## src/rtl/squash_pkg.sv

```systemverilog
`default_nettype none
// ============================================================================
// Package  : squash_pkg
// Shared widths, frame constants and FSM state type for the XOR-squash chain.
// Revision : 1.0 - initial release
// ============================================================================
package squash_pkg;

    localparam int c_TOTAL_WIDTH  = 128;
    localparam int c_SQUASH_WIDTH = 8;
    localparam int c_FRAME_LEN    = c_TOTAL_WIDTH / c_SQUASH_WIDTH;
    localparam int c_CNT_WIDTH    = $clog2(c_FRAME_LEN + 1);

    typedef enum logic [0:0] {
        FILL = 1'b0,
        HOLD = 1'b1
    } squash_state_t;

endpackage : squash_pkg
`default_nettype wire

```

## src/rtl/squash_shift_reg.sv

```systemverilog
`default_nettype none
// ============================================================================
// Module   : squash_shift_reg
// TOTAL_WIDTH-bit shift register, SQUASH_WIDTH bits in per enabled cycle.
// Revision : 1.0 - initial release
// ============================================================================
module squash_shift_reg
    import squash_pkg::*;
#(
    parameter int TOTAL_WIDTH  = c_TOTAL_WIDTH,
    parameter int SQUASH_WIDTH = c_SQUASH_WIDTH
) (
    input  logic                     clk_i,
    input  logic                     rst_i,
    input  logic                     shift_en_i,
    input  logic [SQUASH_WIDTH-1:0]  data_i,
    output logic [TOTAL_WIDTH/2-1:0] hi_o,
    output logic [TOTAL_WIDTH/2-1:0] lo_o
);

    logic [TOTAL_WIDTH-1:0] r_shift;

    // The oldest byte falls off the top of hi; lo's top byte crosses into hi.
    always_ff @(posedge clk_i or posedge rst_i) begin
        if (rst_i) begin
            r_shift <= '0;
        end else if (shift_en_i) begin
            r_shift <= {r_shift[TOTAL_WIDTH-SQUASH_WIDTH-1:0], data_i};
        end
    end

    assign hi_o = r_shift[TOTAL_WIDTH-1:TOTAL_WIDTH/2];
    assign lo_o = r_shift[TOTAL_WIDTH/2-1:0];

endmodule : squash_shift_reg
`default_nettype wire

```

## src/rtl/squash_shift.sv

```systemverilog
`default_nettype none
// ============================================================================
// Module   : squash_shift
// Collects squash results into a 128-bit frame, presented via valid/ready.
// Optional partial-frame close: define SQUASH_SHIFT_FLUSH_EN.
// Revision : 1.0 - initial release
// ============================================================================
module squash_shift
    import squash_pkg::*;
#(
    parameter int TOTAL_WIDTH  = c_TOTAL_WIDTH,
    parameter int SQUASH_WIDTH = c_SQUASH_WIDTH,
    parameter int FRAME_LEN    = TOTAL_WIDTH / SQUASH_WIDTH,
    parameter int LEN_W        = $clog2(FRAME_LEN + 1)
) (
    input  logic                     clk_i,
    input  logic                     rst_i,
    input  logic                     sq_valid_i,
    input  logic [SQUASH_WIDTH-1:0]  sq_data_i,
    output logic                     sq_ready_o,
    output logic [TOTAL_WIDTH/2-1:0] hi_o,
    output logic [TOTAL_WIDTH/2-1:0] lo_o,
    output logic                     frame_valid_o,
`ifdef SQUASH_SHIFT_FLUSH_EN
    input  logic                     flush_i,
`endif
    input  logic                     frame_ready_i,
    output logic [LEN_W-1:0]         frame_len_o
);

    squash_state_t    r_state;
    logic [LEN_W-1:0] r_cnt;
    logic             r_sq_ready;
    logic             r_frame_valid;
    logic [LEN_W-1:0] r_frame_len;

    logic             w_accept;
    logic             w_last;
    logic             w_flush;
    logic             w_close;
    logic [LEN_W-1:0] w_fill_len;

    // Ready is only ever high in FILL, so an accept implies FILL.
    assign w_accept   = sq_valid_i & r_sq_ready;
    assign w_last     = (r_cnt == LEN_W'(FRAME_LEN - 1));
    assign w_fill_len = r_cnt + {{(LEN_W-1){1'b0}}, w_accept};

`ifdef SQUASH_SHIFT_FLUSH_EN
    assign w_flush = flush_i && (r_state == FILL) && ((r_cnt != '0) || w_accept);
`else
    assign w_flush = 1'b0;
`endif

    assign w_close = (w_accept & w_last) | w_flush;

    always_ff @(posedge clk_i or posedge rst_i) begin
        if (rst_i) begin
            r_state       <= FILL;
            r_cnt         <= '0;
            r_sq_ready    <= 1'b1;
            r_frame_valid <= 1'b0;
            r_frame_len   <= '0;
        end else begin
            case (r_state)
                FILL: begin
                    if (w_close) begin
                        r_state       <= HOLD;
                        r_sq_ready    <= 1'b0;
                        r_frame_valid <= 1'b1;
                        r_frame_len   <= w_fill_len;
                        r_cnt         <= '0;
                    end else if (w_accept) begin
                        r_cnt <= r_cnt + LEN_W'(1);
                    end
                end
                HOLD: begin
                    if (frame_ready_i && r_frame_valid) begin
                        r_state       <= FILL;
                        r_sq_ready    <= 1'b1;
                        r_frame_valid <= 1'b0;
                        r_frame_len   <= '0;
                    end
                end
                default: begin
                    r_state <= FILL;
                end
            endcase
        end
    end

    squash_shift_reg #(
        .TOTAL_WIDTH  (TOTAL_WIDTH),
        .SQUASH_WIDTH (SQUASH_WIDTH)
    ) u_shift_reg (
        .clk_i      (clk_i),
        .rst_i      (rst_i),
        .shift_en_i (w_accept),
        .data_i     (sq_data_i),
        .hi_o       (hi_o),
        .lo_o       (lo_o)
    );

    assign sq_ready_o    = r_sq_ready;
    assign frame_valid_o = r_frame_valid;
    assign frame_len_o   = r_frame_len;

endmodule : squash_shift
`default_nettype wire
```

## config.mk

```make
export PLATFORM = asap7
export DESIGN_NAME = squash_shift
export DESIGN_NICKNAME = d
export VERILOG_FILES = /design/src/rtl/squash_pkg.sv /design/src/rtl/squash_shift_reg.sv /design/src/rtl/squash_shift.sv
export SDC_FILE = /design/constraint.sdc
export NUM_CORES = 1
export LEC_CHECK = 0
export ABC_AREA = 1
export BUFFER_PORTS_ARGS = -buffer_cell BUFx3_ASAP7_75t_R
export CAP_MARGIN = 5
export CORE_UTILIZATION = 48
export CORNER = BC
export CTS_CLUSTER_DIAMETER = 20
export DETAILED_ROUTE_END_ITERATION = 8
export GPL_ROUTABILITY_DRIVEN = 1
export PLACE_DENSITY = 0.74
export SETUP_SLACK_MARGIN = 30.0
export SLEW_MARGIN = 40
export SYNTH_ARGS = -nofsm -noshare
export SYNTH_HDL_FRONTEND = slang
export SYNTH_HIERARCHICAL = 1
export SYNTH_MINIMUM_KEEP_SIZE = 0
export SYNTH_SLANG_ARGS = --single-unit
```

## constraint.sdc

```tcl
# times in ps, capacitances in fF
create_clock -name clk_i -period 260 [get_ports clk_i]
set_input_delay 26 -clock clk_i [delete_from_list [all_inputs] [get_ports clk_i]]
set_output_delay 26 -clock clk_i [all_outputs]
set_load 10 [all_outputs]
```

==> metrics <==
share of cells above drive strength 1 21.9%; RSZ-0062 raised after global routing false; Synth Register Bits 141; WS Path Type flip-flop to flip-flop; Avg WL per Cell 1.54 um; DP Cell Count 1092; r2r setup slk 43 ps; Synth async-reset ratio 100%; GRT overflow 0; DRT Pass-1 Iters 2; Synth top area share 53.5%; Buffers on Ports 146; Cell Rows 53; Non-Filler Instances 1155; Worst EP arrival 273 ps; register area share after synthesis 53.5%; Initial Util 48.6%; Synth area leaders DFFASRHQNx1 54%, NAND2x1 32%, INVx1 6.2%; number of antenna cells inserted 0; CP Launch Type flip-flop; root buffer cell BUFx4; Critical Path RT 316 ps; Worst Path Max Fanout 87; Slew Limit Fails 0; final worst path period share 83.5%; worst hold path type primary input to async pin; Yosys cell types 24; largest net degree at the start of global routing 138; post-synthesis cell count 721; H-tree lvl count 4; top_reg_cell synth DFFASRHQNx1; Post-synth top cells 369 x NAND2x1, 142 x INVx1, 141 x DFFASRHQNx1; CTS tree built; worst reg-to-reg path cell count 5; endpoints failing hold 0; CTS Buffer Depth 2; nets@finish 1048; Place WS 56.3 ps; Area Overhead vs Synth 28.1%; total length of routed wires 1.78 mm; total negative setup slack 0 ps; Layout Skew 3.92 ps; DIE AREA 270 um^2; via-per-instance ratio 5.56; # clock sinks 141; Total GRT Usage 8.52%; Post-CTS Resized 0; CP startpoint sq_ready_o$_DFFE_PP1P_; worst reg2reg startpoint sq_ready_o$_DFFE_PP1P_; Max transition margin 53.4%; Max-Cap Viols 0; Residual DRC 0; Iter 0 DRT Violations 161; via count 6420; Worst Setup EP u_shift_reg/r_shift[56]$_DFFE_PP0P_; R2R Path End u_shift_reg/r_shift[56]$_DFFE_PP0P_; peak supply drop 11.2 mV; antenna-violating nets left 0; worst setup margin 42.9 ps; Static Leakage 65.1 nW; PD cells 39500 nW/um^2; actual slew at the worst max-slew pin 149 ps; CTS Buf Count 17; Die H 16.4 um; Layout fillers 1120; Detail Placement HPWL 1.24 mm; run status finished, final reports clean; top cell type by total area after synthesis DFFASRHQNx1; routability cong. 0.549; YS warnings 33; minimum clock period 217 ps; Netlist Area Pre-Place 99.9 um^2; vias in the first global route 6147; CP Capture Type flip-flop; setup violators final 0; Skew-Pair Late Insertion Delay 62 ps; most frequent cell after synthesis NAND2x1; clock-pin slew of the registers on the worst-case setup and hold paths 12 ps; Placeable Area 206 um^2; Die Width 16.4 um; io pins 147; first-pass GRT wire length 2.95 mm; syn_area_per_cell 0.139 um^2; Fmax 4610 MHz
-- placed cells by master (no fill, tap or decap), drive strengths merged --
master       n
DFFASRHQN  141
XOR2         2
NOR2         6
AOI21        2
NAND3        1
AO21         2
TIEHI      141
NAND2      371
AND2         1
BUF        209
AND3         2
AOI211       4
NOR3         1
OAI21       11
OR4          1
INV        154
-- kinds of logic (layout without fill, tap and decap cells) --
family / Yosys count / after routing / synth area share [%]
AO/OA/AOI/OAI: 19 / 19 / 2.39
XOR/XNOR: 2 / 2 / 0.321
other: 2 / 141 / 0.0876
AND/OR/NAND/NOR: 383 / 383 / 34.0
flip-flops: 141 / 141 / 53.5
buffers and inverters: 174 / 363 / 9.68
-- worst min path at each step --
stage	slack [ps]	end	startpoint
final	5	u_shift_reg/r_shift[5]$_DFFE_PP0P_	rst_i
after global routing	4	r_state$_DFF_PP0_	frame_ready_i
after CTS	3	r_state$_DFF_PP0_	frame_ready_i
after detailed placement	38	frame_len_o[3]$_DFFE_PP0P_	frame_len_o[3]$_DFFE_PP0P_
after global placement	37	frame_len_o[2]$_DFFE_PP0P_	frame_len_o[2]$_DFFE_PP0P_
after floorplan	26	u_shift_reg/r_shift[0]$_DFFE_PP0P_	sq_data_i[0]
-- layer usage --
layer  track usage, %  up-vias  wire, um  part of all wire, %
M2               18.4     3504       632                   36
M7                  0        -         0                    0
M1                  -     2515         -                    -
M4               4.39       84       199                   11
M5               2.65        0        64                  3.6
M3               16.7      317       882                   50
M6                  0        0         0                    0
-- worst max-delay path, cell delays in order (launching register included) --
cell         delay (ps)
DFFASRHQNx1          48
NOR2x2               18
BUFx24               26
BUFx24               30
NAND2x1              33
NAND2x1               8
-- sequential cells by signal (all words and copies together), names as in the netlist --
register and flops:
r_cnt 5, u_shift_reg/r_shift 128, frame_len_o 5, sq_ready_o 1, r_state 1, frame_valid_o 1
-- layout make-up --
| cell class | instances | area, um^2 | share of cell area [%] |
|---|---|---|---|
| Sequential cell | 141 | 53.5 | 41.8 |
| Multi-Input combinational cell | 404 | 36.7 | 28.7 |
| Timing Repair Buffer | 187 | 16.9 | 13.2 |
| Inverter | 144 | 6.42 | 5.01 |
| Tie cell | 141 | 6.17 | 4.82 |
| Clock buffer | 22 | 4.21 | 3.29 |
| Tap cell | 106 | 3.09 | 2.42 |
| Clock inverter | 10 | 0.948 | 0.741 |
-- stage by stage --
step           utilization, %  power [W]  hold WS (ps)  instance area (um^2)
3_3_place_gp             58.5    0.00421          37.3                   120
4_1_cts                  62.0    0.00506          3.40                   127
3_5_place_dp             58.5    0.00422          37.8                   120
5_1_grt                  62.3    0.00521          3.61                   128
2_1_floorplan               -    0.00362          26.5                   106
6_report                 62.3    0.00505          5.06                   128
-- what timing repair did --
action / in CTS / in global routing
endpoints found under the setup margin: 0 / 50
hold buffers: 29 / 0
hold endpoints to repair: 68 / 0
setup buffers: 0 / 1
-- where the power goes --
group / leakage [nW] / switching, W / internal (W)
combinational: 45.2 / 0.00212 / 0.000766
sequential: 15.2 / 0.000133 / 0.00120
clock: 4.71 / 0.000353 / 0.000475
Note: power is estimated with default switching activity, not from simulation.
